===== src/rtl/mem_access_unit.sv =====
// Memory-stage access controller: byte/half/word loads with extension, sub-word
// stores as read-modify-write, fault classification and one result per operation.
module mem_access_unit #(
    parameter int MEM_WORDS = 256
) (
    input  logic        clk,
    input  logic        reset,
    input  logic        ex_valid,
    output logic        ex_ready,
    input  logic        ex_memread,
    input  logic        ex_memwrite,
    input  logic [1:0]  ex_size,
    input  logic        ex_unsigned,
    input  logic [31:0] ex_addr,
    input  logic [31:0] ex_wdata,
    input  logic        ex_regwrite,
    input  logic [4:0]  ex_rd,
    output logic [31:0] mem_address,
    output logic [31:0] mem_writedata,
    output logic        mem_read,
    output logic        mem_write,
    input  logic [31:0] mem_readdata,
    output logic        wb_valid,
    output logic        wb_regwrite,
    output logic [4:0]  wb_rd,
    output logic [31:0] wb_data,
    output logic        wb_fault
);

    typedef enum logic [1:0] {IDLE, RD, WR} state_t;

    localparam logic [29:0] WORD_LIMIT = 30'(MEM_WORDS);

    state_t      state;
    logic [1:0]  req_offset;
    logic [1:0]  req_size;
    logic [15:0] req_wdata;
    logic        req_unsigned;
    logic        req_regwrite;
    logic        req_store;
    logic [4:0]  req_rd;

    logic accept;
    logic is_mem;
    logic fault;

    assign ex_ready = (state == IDLE);
    assign accept   = ex_valid & ex_ready;

    always_comb begin
        is_mem = ex_memread | ex_memwrite;
        fault  = is_mem & ((ex_memread & ex_memwrite)
                         | (ex_size == 2'b11)
                         | ((ex_size == 2'b01) & ex_addr[0])
                         | ((ex_size == 2'b10) & (ex_addr[1:0] != 2'b00))
                         | (ex_addr[31:2] >= WORD_LIMIT));
    end

    function automatic logic [31:0] load_extend(input logic [31:0] word, input logic [1:0] size,
                                                input logic uns, input logic [1:0] off);
        logic [7:0]  b;
        logic [15:0] h;
        b = word[{off, 3'b000} +: 8];
        h = word[{off[1], 4'b0000} +: 16];
        case (size)
            2'b00:   return uns ? {24'b0, b} : {{24{b[7]}}, b};
            2'b01:   return uns ? {16'b0, h} : {{16{h[15]}}, h};
            default: return word;
        endcase
    endfunction

    function automatic logic [31:0] merge_lane(input logic [31:0] word, input logic [15:0] wdata,
                                               input logic [1:0] size, input logic [1:0] off);
        logic [31:0] result;
        result = word;
        if (size == 2'b00)
            result[{off, 3'b000} +: 8] = wdata[7:0];
        else
            result[{off[1], 4'b0000} +: 16] = wdata;
        return result;
    endfunction

    always_ff @(posedge clk or posedge reset) begin
        if (reset) begin
            state         <= IDLE;
            req_offset    <= '0;
            req_size      <= '0;
            req_wdata     <= '0;
            req_unsigned  <= 1'b0;
            req_regwrite  <= 1'b0;
            req_store     <= 1'b0;
            req_rd        <= '0;
            mem_address   <= '0;
            mem_writedata <= '0;
            mem_read      <= 1'b0;
            mem_write     <= 1'b0;
            wb_valid      <= 1'b0;
            wb_regwrite   <= 1'b0;
            wb_rd         <= '0;
            wb_data       <= '0;
            wb_fault      <= 1'b0;
        end else begin
            // NOTE: wb_valid defaults low every cycle so each completion is a single-cycle pulse.
            wb_valid <= 1'b0;
            case (state)
                IDLE: begin
                    if (accept) begin
                        req_offset   <= ex_addr[1:0];
                        req_size     <= ex_size;
                        req_wdata    <= ex_wdata[15:0];
                        req_unsigned <= ex_unsigned;
                        req_regwrite <= ex_regwrite;
                        req_store    <= ex_memwrite;
                        req_rd       <= ex_rd;
                        if (!is_mem || fault) begin
                            wb_valid    <= 1'b1;
                            wb_regwrite <= ex_regwrite & ~fault;
                            wb_rd       <= ex_rd;
                            wb_data     <= fault ? 32'h0 : ex_addr;
                            wb_fault    <= fault;
                        end else if (ex_memwrite && ex_size == 2'b10) begin
                            state         <= WR;
                            mem_write     <= 1'b1;
                            mem_address   <= {ex_addr[31:2], 2'b00};
                            mem_writedata <= ex_wdata;
                        end else begin
                            state       <= RD;
                            mem_read    <= 1'b1;
                            mem_address <= {ex_addr[31:2], 2'b00};
                        end
                    end
                end
                RD: begin
                    mem_read <= 1'b0;
                    if (req_store) begin
                        // mem_writedata doubles as the merge register for read-modify-write.
                        state         <= WR;
                        mem_write     <= 1'b1;
                        mem_writedata <= merge_lane(mem_readdata, req_wdata, req_size, req_offset);
                    end else begin
                        state       <= IDLE;
                        mem_address <= '0;
                        wb_valid    <= 1'b1;
                        wb_regwrite <= req_regwrite;
                        wb_rd       <= req_rd;
                        wb_data     <= load_extend(mem_readdata, req_size, req_unsigned, req_offset);
                        wb_fault    <= 1'b0;
                    end
                end
                WR: begin
                    state         <= IDLE;
                    mem_write     <= 1'b0;
                    mem_address   <= '0;
                    mem_writedata <= '0;
                    wb_valid      <= 1'b1;
                    wb_regwrite   <= 1'b0;
                    wb_rd         <= req_rd;
                    wb_data       <= '0;
                    wb_fault      <= 1'b0;
                end
                default: state <= IDLE;
            endcase
        end
    end

endmodule


===== config.mk =====
export PLATFORM = ihp-sg13g2
export DESIGN_NAME = mem_access_unit
export DESIGN_NICKNAME = d
export VERILOG_FILES = /design/src/rtl/mem_access_unit.sv
export SDC_FILE = /design/constraint.sdc
export NUM_CORES = 1
export LEC_CHECK = 0
export BUFFER_PORTS_ARGS = -buffer_cell sg13g2_buf_2
export CELL_PAD_IN_SITES_DETAIL_PLACEMENT = 0
export CELL_PAD_IN_SITES_GLOBAL_PLACEMENT = 1
export CORE_ASPECT_RATIO = 0.8
export CORE_MARGIN = 35
export CORE_UTILIZATION = 38
export DETAILED_ROUTE_END_ITERATION = 8
export PLACE_DENSITY_LB_ADDON = 0.1
export SETUP_SLACK_MARGIN = 0.2
export SYNTH_ARGS = -nofsm -noshare
export SYNTH_HDL_FRONTEND = slang
export SYNTH_SLANG_ARGS = --single-unit

===== constraint.sdc =====
create_clock -name clk -period 3 [get_ports clk]
set_clock_uncertainty 0.15 [all_clocks]
set_input_delay 0.3 -clock clk [delete_from_list [all_inputs] [get_ports clk]]
set_output_delay 0.3 -clock clk [all_outputs]
set_load 0.01 [all_outputs]

* Word level (Yosys, flattened, before mapping)
Index checks and enable logic that the tools add are counted.
** Word-level totals
- Register bits :: 136
- Input bits :: 110
- Word-level logic and storage cells :: 115
** Operators by class
- Add/subtract/negate cells :: 2
- $lt $le $gt $ge :: 1
- Eq/ne operators :: 13
- Shift-type cells :: 6
- Multiplexer cells :: 50
- Bitwise operators :: 12
- Reduce and logical (&&, ||, !) cells :: 14
** Operators with widths (count)
- 32-bit 2-to-1 mux :: 14
- 32-bit one-hot mux with 3 select lines :: 3
- 32-bit bitwise mux :: 2
- 32-bit one-hot mux with 2 select lines :: 1
- 16-bit by 7-bit variable shift with 32-bit output, first input constant :: 1
- 8-bit by 7-bit variable shift with 32-bit output, first input constant :: 1
- 16-bit by 7-bit variable part select with 32-bit output :: 1
- 32-bit by 6-bit variable part select with 16-bit output :: 1
- 32-bit by 6-bit variable part select with 8-bit output :: 1
- 8-bit by 7-bit variable part select with 32-bit output :: 1
- 30-bit by 9-bit >= comparator with 1-bit output, second input constant :: 1
- 1-bit 2-to-1 mux :: 16
- 5-bit 2-to-1 mux :: 3
- 5-bit one-hot mux with 3 select lines :: 1
- 5-bit negation with 7-bit output :: 2
- 1-bit one-hot mux with 3 select lines :: 4
- 4-bit AND reduction :: 3
- 2-bit 2-to-1 mux :: 4
- 2-bit inequality test, second input constant :: 4
- 1-bit bitwise AND :: 6
- 2-bit by 1-bit == test with 1-bit output, second input constant :: 3
- 2-bit == test, second input constant :: 3
- 2-bit by 1-bit inequality test with 1-bit output, second input constant :: 3
- 1-bit OR :: 5
- other kinds (11) :: 14

* Depth between registers and ports, before layout
Gate-level depths: netlist of the first run.
- Depth in word-level cells :: 11
- Mapped depth :: 11
- Mapped depth without buffers :: 7

* Least setup slack after synthesis of the first run
No wires, ideal clock.
- Kind :: input -> register
- Start :: input port ex_addr[21]
- End :: register wb_data[0]
- Arrival time :: 1290 ps
- Required time :: 2727 ps
- Path slack :: 1437 ps
- Stages on the path :: 8
- Buffers on the path :: 2
- Cell sequence :: nor4_2 -> nand4_1 -> or3_1 -> buf_4 -> a21oi_2 -> buf_8 -> a22oi_1 -> a21oi_1
** Between the ends
- Cells in the longest elaborated chain, start to end :: 7
- Elaborated cells between the ends (all ways) :: 10
- Those cells by class :: order compare (1); eq/ne (1); mux (4); bitwise (2); reduce/logical (2)
** RTL lines
- start: declaration :: line 14 : input logic [31:0] ex_addr,
- 30-bit by 9-bit >= comparator with 1-bit output * :: line 56 : | (ex_addr[31:2] >= WORD_LIMIT));
- 1-bit OR * :: line 56
- 1-bit bitwise AND * :: line 52 : fault = is_mem & ((ex_memread & ex_memwrite)
- 32-bit 2-to-1 mux :: line 119 : wb_data <= fault ? 32'h0 : ex_addr;
- 32-bit 2-to-1 mux :: line 115 : if (!is_mem || fault) begin
- 32-bit 2-to-1 mux :: line 107 : if (accept) begin
- 32-bit one-hot mux with 3 select lines :: line 105 : case (state)
- end signal: assignment :: line 119
- end signal: assignment :: line 146 : wb_data <= load_extend(mem_readdata, req_size, req_unsigned, req_offset);
- end: declaration :: line 26 : output logic [31:0] wb_data,
Mark *: on every way between the ends. The rest lies on a longest branch, timed or not. The select of a mux whose other input is x is not followed.
A chain may end at the register's enable or synchronous reset.

* Worst setup path after layout of the first run
- Start :: input port ex_addr[21]
- End :: register wb_data[9]
Same word-level chain as after synthesis.

==> impl_metrics.xml, run 1 <==
<?xml version="1.0" encoding="UTF-8"?>
<metrics>
  <group name="run_status">
    <metric name="status" unit="">finished with violations</metric>
    <metric name="failed_checks" unit="">max-fanout violations</metric>
  </group>
  <group name="power">
    <metric name="clock_power_share" unit="">0.429</metric>
    <metric name="power_density" unit="nW/um^2">305.4</metric>
    <metric name="pwr-share-seq" unit="">0.481</metric>
    <metric name="peakVddDrop" unit="V">0.007927</metric>
    <metric name="internal_power" unit="W">0.004271</metric>
    <metric name="leakage" unit="nW">1090</metric>
    <metric name="totalPowerFinal" unit="W">0.005231</metric>
    <metric name="pwr-share-comb" unit="">0.090</metric>
    <metric name="switching_share" unit="">0.1832</metric>
    <metric name="p_switching" unit="W">0.0009583</metric>
  </group>
  <group name="sta">
    <metric name="setup_violations" unit="">0</metric>
    <metric name="worst_slew_pin_slew" unit="ns">0.5610</metric>
    <metric name="number_of_max_fanout_violations_in_the_final_report" unit="">1</metric>
    <metric name="finalWorstPathRequiredPeriod" unit="ns">2.285</metric>
    <metric name="tns" unit="ns">0</metric>
    <metric name="unrepaired_setup_endpoints_after_global_routing" unit="">false</metric>
    <metric name="finalHoldViolations" unit="">0</metric>
    <metric name="maxSlewHeadroom" unit="">0.7763</metric>
    <metric name="fin_hold_ws" unit="ns">0.02431</metric>
    <metric name="achievable-frequency" unit="MHz">437.6</metric>
    <metric name="layout_setup_ws" unit="ns">0.7150</metric>
    <metric name="final_min_period_over_clock_period" unit="">0.7617</metric>
    <metric name="final_max_slew_viol_count" unit="">0</metric>
  </group>
  <group name="floorplan">
    <metric name="tapcell.inserted" unit="">0</metric>
    <metric name="design.die.area" unit="um^2">64920</metric>
    <metric name="rows" unit="">42</metric>
    <metric name="placeable_core_area" unit="um^2">32690</metric>
    <metric name="start_util" unit="">0.3956</metric>
    <metric name="ios" unit="">217</metric>
    <metric name="die_height" unit="um">235.0</metric>
    <metric name="die_x" unit="um">276.3</metric>
  </group>
  <group name="clock_tree">
    <metric name="cts_post_setup_buffers_inserted" unit="">0</metric>
    <metric name="clock_tree.buffer_depth" unit="">3</metric>
    <metric name="cts.sinks" unit="">134</metric>
    <metric name="clk-insertion-delay-late" unit="ns">0.37</metric>
    <metric name="htreeDepth" unit="">5</metric>
    <metric name="cts-buffers-inserted" unit="">49</metric>
    <metric name="clkSlewWorstSetupHoldPaths" unit="ns">0.02</metric>
    <metric name="clock_tree.root_cell" unit="">buf_8</metric>
    <metric name="tritoncts" unit="">done</metric>
  </group>
  <group name="grt">
    <metric name="groute.usage.overall" unit="">0.08352</metric>
    <metric name="grt_start_max_net_pins" unit="">17</metric>
    <metric name="overflow" unit="">0</metric>
    <metric name="first_pass_grt_wire_length" unit="um">59260</metric>
    <metric name="vias_in_the_first_global_route" unit="">7249</metric>
    <metric name="antenna_found_initial" unit="">0</metric>
  </group>
  <group name="drt">
    <metric name="avgRoutedWirePerCell" unit="um">39.34</metric>
    <metric name="initialDrtViolationCount" unit="">390</metric>
    <metric name="drt_pre_antenna_iters" unit="">4</metric>
    <metric name="detailroute.via_count" unit="">6853</metric>
    <metric name="via_per_inst" unit="">6.334</metric>
    <metric name="final_antenna_net_count" unit="">0</metric>
    <metric name="wirelength" unit="um">42570</metric>
    <metric name="post-route-drc-count" unit="">0</metric>
  </group>
  <group name="yosys">
    <metric name="postSynthRegisterBits" unit="">134</metric>
    <metric name="post-synth-top-area-fraction" unit="">0.5077</metric>
    <metric name="syn_area" unit="um^2">12930</metric>
    <metric name="synthesis.yosys.warnings" unit="">1</metric>
    <metric name="synth_area_leaders" unit="">dfrbpq_1, mux2_1, a22oi_1</metric>
    <metric name="synth-seq-area-share" unit="">0.5077</metric>
    <metric name="synth_area_per_cell" unit="um^2">17.48</metric>
    <metric name="post-synth-top-area-cell" unit="">dfrbpq_1</metric>
    <metric name="netlist_instances" unit="">740</metric>
    <metric name="post_synth_num_cell_types" unit="">33</metric>
  </group>
  <group name="setup_path">
    <metric name="startpoint_type" unit="">input pin</metric>
    <metric name="critPathMaxFanout" unit="">8</metric>
    <metric name="worst-endpoint-required" unit="ns">3.08</metric>
    <metric name="crit_type" unit="">input pin to flip-flop</metric>
    <metric name="cp-end-kind" unit="">flip-flop</metric>
    <metric name="timing.critical_path.arrival" unit="ns">2.37</metric>
  </group>
  <group name="placement">
    <metric name="dp_worst_setup_slack" unit="ns">0.6754</metric>
    <metric name="dpl.cell_count" unit="">983</metric>
    <metric name="dp_hpwl" unit="um">35510</metric>
    <metric name="gp_routability_congestion" unit="">0.5586</metric>
    <metric name="io_port_bufs" unit="">214</metric>
  </group>
  <group name="final_layout">
    <metric name="layoutNonFillerInstCount" unit="">1082</metric>
    <metric name="final_layout_size_suffix_gt1_frac" unit="">0.2569</metric>
    <metric name="finish.net_count" unit="">1188</metric>
    <metric name="synthToLayoutAreaGrowth" unit="%">32.45</metric>
    <metric name="antenna_cells_inserted" unit="">0</metric>
  </group>
  <group name="min_path">
    <metric name="hold_path_class" unit="">input pin to flip-flop</metric>
  </group>
  <group name="job">
    <metric name="drv_cap" unit="">0</metric>
  </group>
</metrics>
==> cells in the mapped netlist, drive strengths merged <==
cell / number
nor3: 4
and3: 3
nor2b: 9
nand2b: 9
a21o: 12
or3: 2
a221oi: 17
or2: 3
nor2: 27
a22oi: 78
mux2: 74
tielo: 1
and2: 35
nand2: 52
buf: 63
nor4: 6
o21ai: 83
dfrbpq: 134
nand3: 18
inv: 49
nand3b: 3
a21oi: 57
nand4: 1
==> cells in the final DEF (no fill, tap or decap), types with 44 or more instances in the layout <==
master | Yosys | routed
buf_2 | 16 | 215
a21oi_1 | 55 | 55
nand2_1 | 52 | 52
mux2_1 | 74 | 74
inv_1 | 47 | 52
a22oi_1 | 78 | 78
dfrbpq_1 | 134 | 134
o21ai_1 | 83 | 83
dlygate4sd3_1 | 0 | 44
buf_1 | 28 | 89
==> per-stage QoR <==
| stage | area, um^2 | util |
|---|---|---|
| after floorplan | 12940 | - |
| after global placement | 14870 | 0.4550 |
| after detailed placement | 14870 | 0.4550 |
| after CTS | 17130 | 0.5240 |
| after global routing | 17130 | 0.5240 |
| final | 17130 | 0.5240 |
==> critical path, stage by stage <==
cell and delay [ns]:
dlygate4sd3_1 0.38, buf_2 0.09, nor4_2 0.13, nand4_1 0.24, nor3_1 0.19, a21o_1 0.22
buf_1 0.25, inv_8 0.06, buf_1 0.12, buf_1 0.14, buf_1 0.13, o21ai_1 0.10
==> path summary, 6_finish.rpt <==
kind / cells past startpoint / start / endpoint / slack, ns
min: 3 / ex_addr[17] / wb_data[17] / 0.02
max: 12 / ex_addr[21] / wb_data[9] / 0.72
max reg2reg: 9 / state[0] / wb_data[24] / 0.91
max in group asynchronous: 6 / reset / mem_writedata[27] / 1.80
min reg2reg: 1 / mem_address[16] / mem_address[16] / 0.12
min in group asynchronous: 2 / reset / mem_address[7] / 0.07
==> per-layer routing <==
layer,GRT usage,vias to the layer above,wire length (um),share of wire
Metal5,0,-,0,0
Metal2,0.1936,3244,21150,0.50
Metal3,0.1445,185,20240,0.48
Metal4,0.0007896,0,1176,0.028
Metal1,-,3424,-,-
==> state kept, by name (all words and copies together) (netlist names) <==
name           flops
state              2
req_offset         2
req_wdata         16
req_store          1
mem_write          1
wb_data           32
wb_fault           1
mem_writedata     32
wb_valid           1
wb_regwrite        1
req_rd             5
req_unsigned       1
wb_rd              5
req_size           2
mem_read           1
mem_address       30
req_regwrite       1
==> final cells by class <==
class | count | area [um^2]
repair buffers | 349 | 3329
clock inverters | 6 | 32.66
flip-flops and latches | 134 | 6565
inverters | 49 | 283.0
fillers | 1902 | 15560
clock buffers | 49 | 1504
tie cells | 2 | 14.52
multi-input cells | 493 | 5401
==> power by group through the flow <==
stage,registers (W),logic [W],clock network (W)
after CTS,0.00251,0.000470,0.00227
after global routing,0.00252,0.000509,0.00235
after detailed placement,0.00253,0.000431,0
after global placement,0.00253,0.000427,0
final,0.00251,0.000470,0.00225
after floorplan,0.00252,0.000240,0
==> cells by family (layout without fill, tap and decap cells) <==
family	after synthesis	after routing	synth area share
flops	134	134	0.5077
buf+inv	112	453	0.07423
other cells	1	2	0.0005613
compound gates	247	247	0.1954
simple gates	172	172	0.1183
mux	74	74	0.1038
==> timing repair <==
| action | CTS | global route |
|---|---|---|
| gates resized for setup | 0 | 0 |
| hold endpoints to repair | 45 | 0 |
| hold buffers | 44 | 0 |
(Power assumes the default switching activity.)
==> run 2, diff against run 1 <==
--- a/config.mk
+++ b/config.mk
@@ -5,6 +5,7 @@
 export SDC_FILE = /design/constraint.sdc
 export NUM_CORES = 1
 export LEC_CHECK = 0
+export ABC_AREA = 1
 export BUFFER_PORTS_ARGS = -buffer_cell sg13g2_buf_2
 export CELL_PAD_IN_SITES_DETAIL_PLACEMENT = 0
 export CELL_PAD_IN_SITES_GLOBAL_PLACEMENT = 1
==> constraint.sdc (replaced) <==
create_clock -name clk -period 1.9 [get_ports clk]
set_clock_uncertainty 0.15 [all_clocks]
set_input_delay 0.19 -clock clk [delete_from_list [all_inputs] [get_ports clk]]
set_output_delay 0.19 -clock clk [all_outputs]
set_load 0.01 [all_outputs]
==> run 2 against run 1 <==
Register-to-register slack got worse by 0.59 ns. Synthesized area increased by 10%. Routed wire length increased by 4.7%. Utilization decreased by 0.53 points. Sequential power increased by 58%. The run still ends with max-fanout violations unresolved. Sequential share of layout area decreased by 3.9 points. Die area increased by 7.4%. Non-clock buffer count increased by 67. Hold slack got worse by 0.0012 ns. Final cell count increased by 32%. Critical path depth increased by 1. Largest cell class unchanged. Count of clock-buffer cells in the layout unchanged.
==> impl_metrics.xml, run 2 <==
<?xml version="1.0" encoding="UTF-8"?>
<metrics>
  <group name="drt">
    <metric name="initialDrtViolationCount" unit="">296</metric>
    <metric name="post-route-drc-count" unit="">0</metric>
    <metric name="wirelength" unit="um">44590</metric>
    <metric name="via_per_inst" unit="">5.458</metric>
    <metric name="final_antenna_net_count" unit="">0</metric>
    <metric name="detailroute.via_count" unit="">7805</metric>
    <metric name="avgRoutedWirePerCell" unit="um">31.18</metric>
    <metric name="drt_pre_antenna_iters" unit="">4</metric>
  </group>
  <group name="setup_path">
    <metric name="reg2reg_slack" unit="ns">0.32</metric>
    <metric name="timing.critical_path.arrival" unit="ns">1.68</metric>
    <metric name="crit_type" unit="">input pin to flip-flop</metric>
    <metric name="cp-end-kind" unit="">flip-flop</metric>
    <metric name="critPathMaxStageDelay" unit="ns">0.36</metric>
    <metric name="worst_r2r_endpoint" unit="">mem_writedata[17]</metric>
    <metric name="worstPathCellList" unit="">dlygate4sd3_1 &gt; buf_2 &gt; nor2_1 &gt; nand2_1 &gt; nor2_2 &gt; nand2_2 &gt; nor2_2 &gt; nand3_1 &gt; nand2_2 &gt; buf_4 &gt; buf_1 &gt; nand3_1 &gt; nand2_1</metric>
    <metric name="cpMaxStageDelayCell" unit="">dlygate4sd3_1</metric>
    <metric name="startpoint_type" unit="">input pin</metric>
    <metric name="reg2reg_depth" unit="">8</metric>
    <metric name="r2r-start" unit="">req_size[0]</metric>
    <metric name="critPathMaxFanout" unit="">8</metric>
    <metric name="worst-endpoint-required" unit="ns">2.00</metric>
  </group>
  <group name="final_layout">
    <metric name="mostFrequentLayoutCell" unit="">nand2_1</metric>
    <metric name="finish.net_count" unit="">1536</metric>
    <metric name="synthToLayoutAreaGrowth" unit="%">33.83</metric>
    <metric name="biggestRegsByFlops" unit="">mem_writedata: 32 flops, wb_data: 32 flops, mem_address: 30 flops</metric>
    <metric name="antenna_cells_inserted" unit="">0</metric>
    <metric name="most-common-layout-cells" unit="">nand2_1, buf_2, dfrbpq_1, buf_1, o21ai_1</metric>
    <metric name="final_layout_size_suffix_gt1_frac" unit="">0.2552</metric>
  </group>
  <group name="clock_tree">
    <metric name="clk-insertion-delay-late" unit="ns">0.37</metric>
    <metric name="clock_tree.buffer_depth" unit="">3</metric>
    <metric name="cts.sinks" unit="">134</metric>
    <metric name="cts-buffers-inserted" unit="">49</metric>
    <metric name="htreeDepth" unit="">5</metric>
    <metric name="clock_tree.root_cell" unit="">buf_8</metric>
    <metric name="tritoncts" unit="">done</metric>
    <metric name="clkSlewWorstSetupHoldPaths" unit="ns">0.03</metric>
  </group>
  <group name="sta">
    <metric name="unrepaired_setup_endpoints_after_global_routing" unit="">false</metric>
    <metric name="tns" unit="ns">0</metric>
    <metric name="final_min_period_over_clock_period" unit="">0.8316</metric>
    <metric name="fin_hold_ws" unit="ns">0.02311</metric>
    <metric name="finalHoldViolations" unit="">0</metric>
    <metric name="final_max_slew_viol_count" unit="">0</metric>
    <metric name="finalWorstPathRequiredPeriod" unit="ns">1.580</metric>
    <metric name="setup_violations" unit="">0</metric>
    <metric name="maxSlewHeadroom" unit="">0.8701</metric>
    <metric name="achievable-frequency" unit="MHz">632.9</metric>
    <metric name="worst_slew_pin_slew" unit="ns">0.3256</metric>
    <metric name="number_of_max_fanout_violations_in_the_final_report" unit="">1</metric>
  </group>
  <group name="power">
    <metric name="totalPowerFinal" unit="W">0.008324</metric>
    <metric name="leakage" unit="nW">1228</metric>
    <metric name="power_density" unit="nW/um^2">435.9</metric>
    <metric name="peakVddDrop" unit="V">0.01707</metric>
  </group>
  <group name="yosys">
    <metric name="yosys-top-cells-count" unit="">nand2_1, dfrbpq_1, o21ai_1</metric>
    <metric name="syn_area" unit="um^2">14270</metric>
    <metric name="postSynthRegisterBits" unit="">134</metric>
    <metric name="post-synth-top-area-cell" unit="">dfrbpq_1</metric>
    <metric name="synth_area_leaders" unit="">dfrbpq_1, nand2_1, o21ai_1</metric>
    <metric name="netlist_instances" unit="">1028</metric>
    <metric name="synthesis.yosys.warnings" unit="">1</metric>
    <metric name="synth-seq-area-share" unit="">0.4600</metric>
    <metric name="post_synth_num_cell_types" unit="">27</metric>
    <metric name="synth_area_per_cell" unit="um^2">13.88</metric>
    <metric name="ys_dominant_reg_cell" unit="">dfrbpq_1</metric>
    <metric name="yosys.cell_count.top_type" unit="">nand2_1</metric>
    <metric name="post-synth-top-area-fraction" unit="">0.4600</metric>
  </group>
  <group name="min_path">
    <metric name="hold_path_class" unit="">input pin to flip-flop</metric>
    <metric name="hp-start" unit="">mem_readdata[5]</metric>
    <metric name="timing.hold.worst_path_depth" unit="">5</metric>
    <metric name="min_to" unit="">mem_writedata[5]</metric>
  </group>
  <group name="placement">
    <metric name="gp_routability_congestion" unit="">0.5535</metric>
    <metric name="io_port_bufs" unit="">214</metric>
    <metric name="dp_hpwl" unit="um">36690</metric>
  </group>
  <group name="job">
    <metric name="drv_cap" unit="">0</metric>
  </group>
  <group name="floorplan">
    <metric name="start_util" unit="">0.3875</metric>
    <metric name="placeable_core_area" unit="um^2">36820</metric>
    <metric name="tapcell.inserted" unit="">0</metric>
    <metric name="ios" unit="">217</metric>
    <metric name="die_x" unit="um">286.7</metric>
    <metric name="die_height" unit="um">243.3</metric>
    <metric name="rows" unit="">45</metric>
    <metric name="design.die.area" unit="um^2">69750</metric>
  </group>
  <group name="grt">
    <metric name="antenna_found_initial" unit="">0</metric>
    <metric name="overflow" unit="">0</metric>
    <metric name="groute.usage.overall" unit="">0.08229</metric>
    <metric name="grt_start_max_net_pins" unit="">17</metric>
    <metric name="first_pass_grt_wire_length" unit="um">63190</metric>
    <metric name="vias_in_the_first_global_route" unit="">8319</metric>
  </group>
  <group name="run_status">
    <metric name="failed_checks" unit="">max-fanout violations</metric>
    <metric name="status" unit="">finished with violations</metric>
  </group>
</metrics>
## run 2: cell count changes in the layout (fill, tap and decap cells not counted), moves of 29 or more
cell / delta
nand3_1: +58
and2_1: -35
dlygate4sd3_1: +34
nand2_1: +319
mux2_1: -72
a22oi_1: -53
nand2_2: +29
## run 2: kinds of logic (layout without fill, tap and decap cells)
logic type	count (synthesis)	in the layout	synth area share
AOI/OAI and AO/OA	165	165	0.1099
buffers and inverters	139	540	0.09765
DFF	134	134	0.4600
muxes	2	2	0.002543
other	1	2	0.0005086
and+or+nand+nor	587	587	0.3293
## run 2: timing repair
item                                   4_1_cts  5_1_grt
setup endpoints to repair                    0       63
setup buffers                                0        4
hold buffers                                78        0
gates resized for setup                      0       12
endpoints found under the hold margin      105        0
## run 2: layout make-up
class | instances | area [um^2]
Fill cell | 2227 | 17720
Sequential cell | 134 | 6566
Timing Repair Buffer | 416 | 4244
Inverter | 69 | 428.2
Clock buffer | 49 | 1504
Multi-Input combinational cell | 754 | 6309
Tie cell | 2 | 14.52
Clock inverter | 6 | 32.66
## run 2: worst max path at each step
| stage | cells after the start | from | end |
|---|---|---|---|
| global placement | 12 | req_offset[1] | wb_data[16] |
| finish | 13 | ex_addr[17] | mem_writedata[4] |
| detailed placement | 12 | ex_addr[0] | mem_writedata[29] |
| floorplan | 11 | req_size[1] | mem_writedata[7] |
| CTS | 12 | req_offset[1] | wb_data[16] |
| global route | 14 | ex_addr[1] | mem_writedata[11] |
## run 2: metal layers
metal / global-route usage / up-vias / routed length [um]
Metal1: - / 4179 / -
Metal2: 0.1777 / 3544 / 21920
Metal3: 0.1528 / 78 / 22180
Metal4: 0.0004920 / 4 / 389
Metal5: 0 / - / 105
## run 2: where the power goes
part           internal, W  switching [W]
Combinational     0.000337       0.000429
Sequential         0.00392      0.0000531
Clock              0.00250        0.00108
## run 2: stage by stage
| stage | util | setup slack [ns] | std cells | cell area [um^2] |
|---|---|---|---|---|
| after floorplan | - | 0.6231 | 1029 | 14280 |
| after global placement | 0.4404 | 0.2734 | 1293 | 16220 |
| after detailed placement | 0.4404 | 0.2794 | 1293 | 16220 |
| after CTS | 0.5167 | 0.2675 | 1426 | 19030 |
| after global routing | 0.5187 | 0.2021 | 1430 | 19100 |
| final | 0.5187 | 0.3200 | 1430 | 19100 |
## run 2: worst max-delay path: cells and delay by family
family,cells,cell delay [ns]
buffers and inverters,4,0.73
and+or+nand+nor,9,0.76
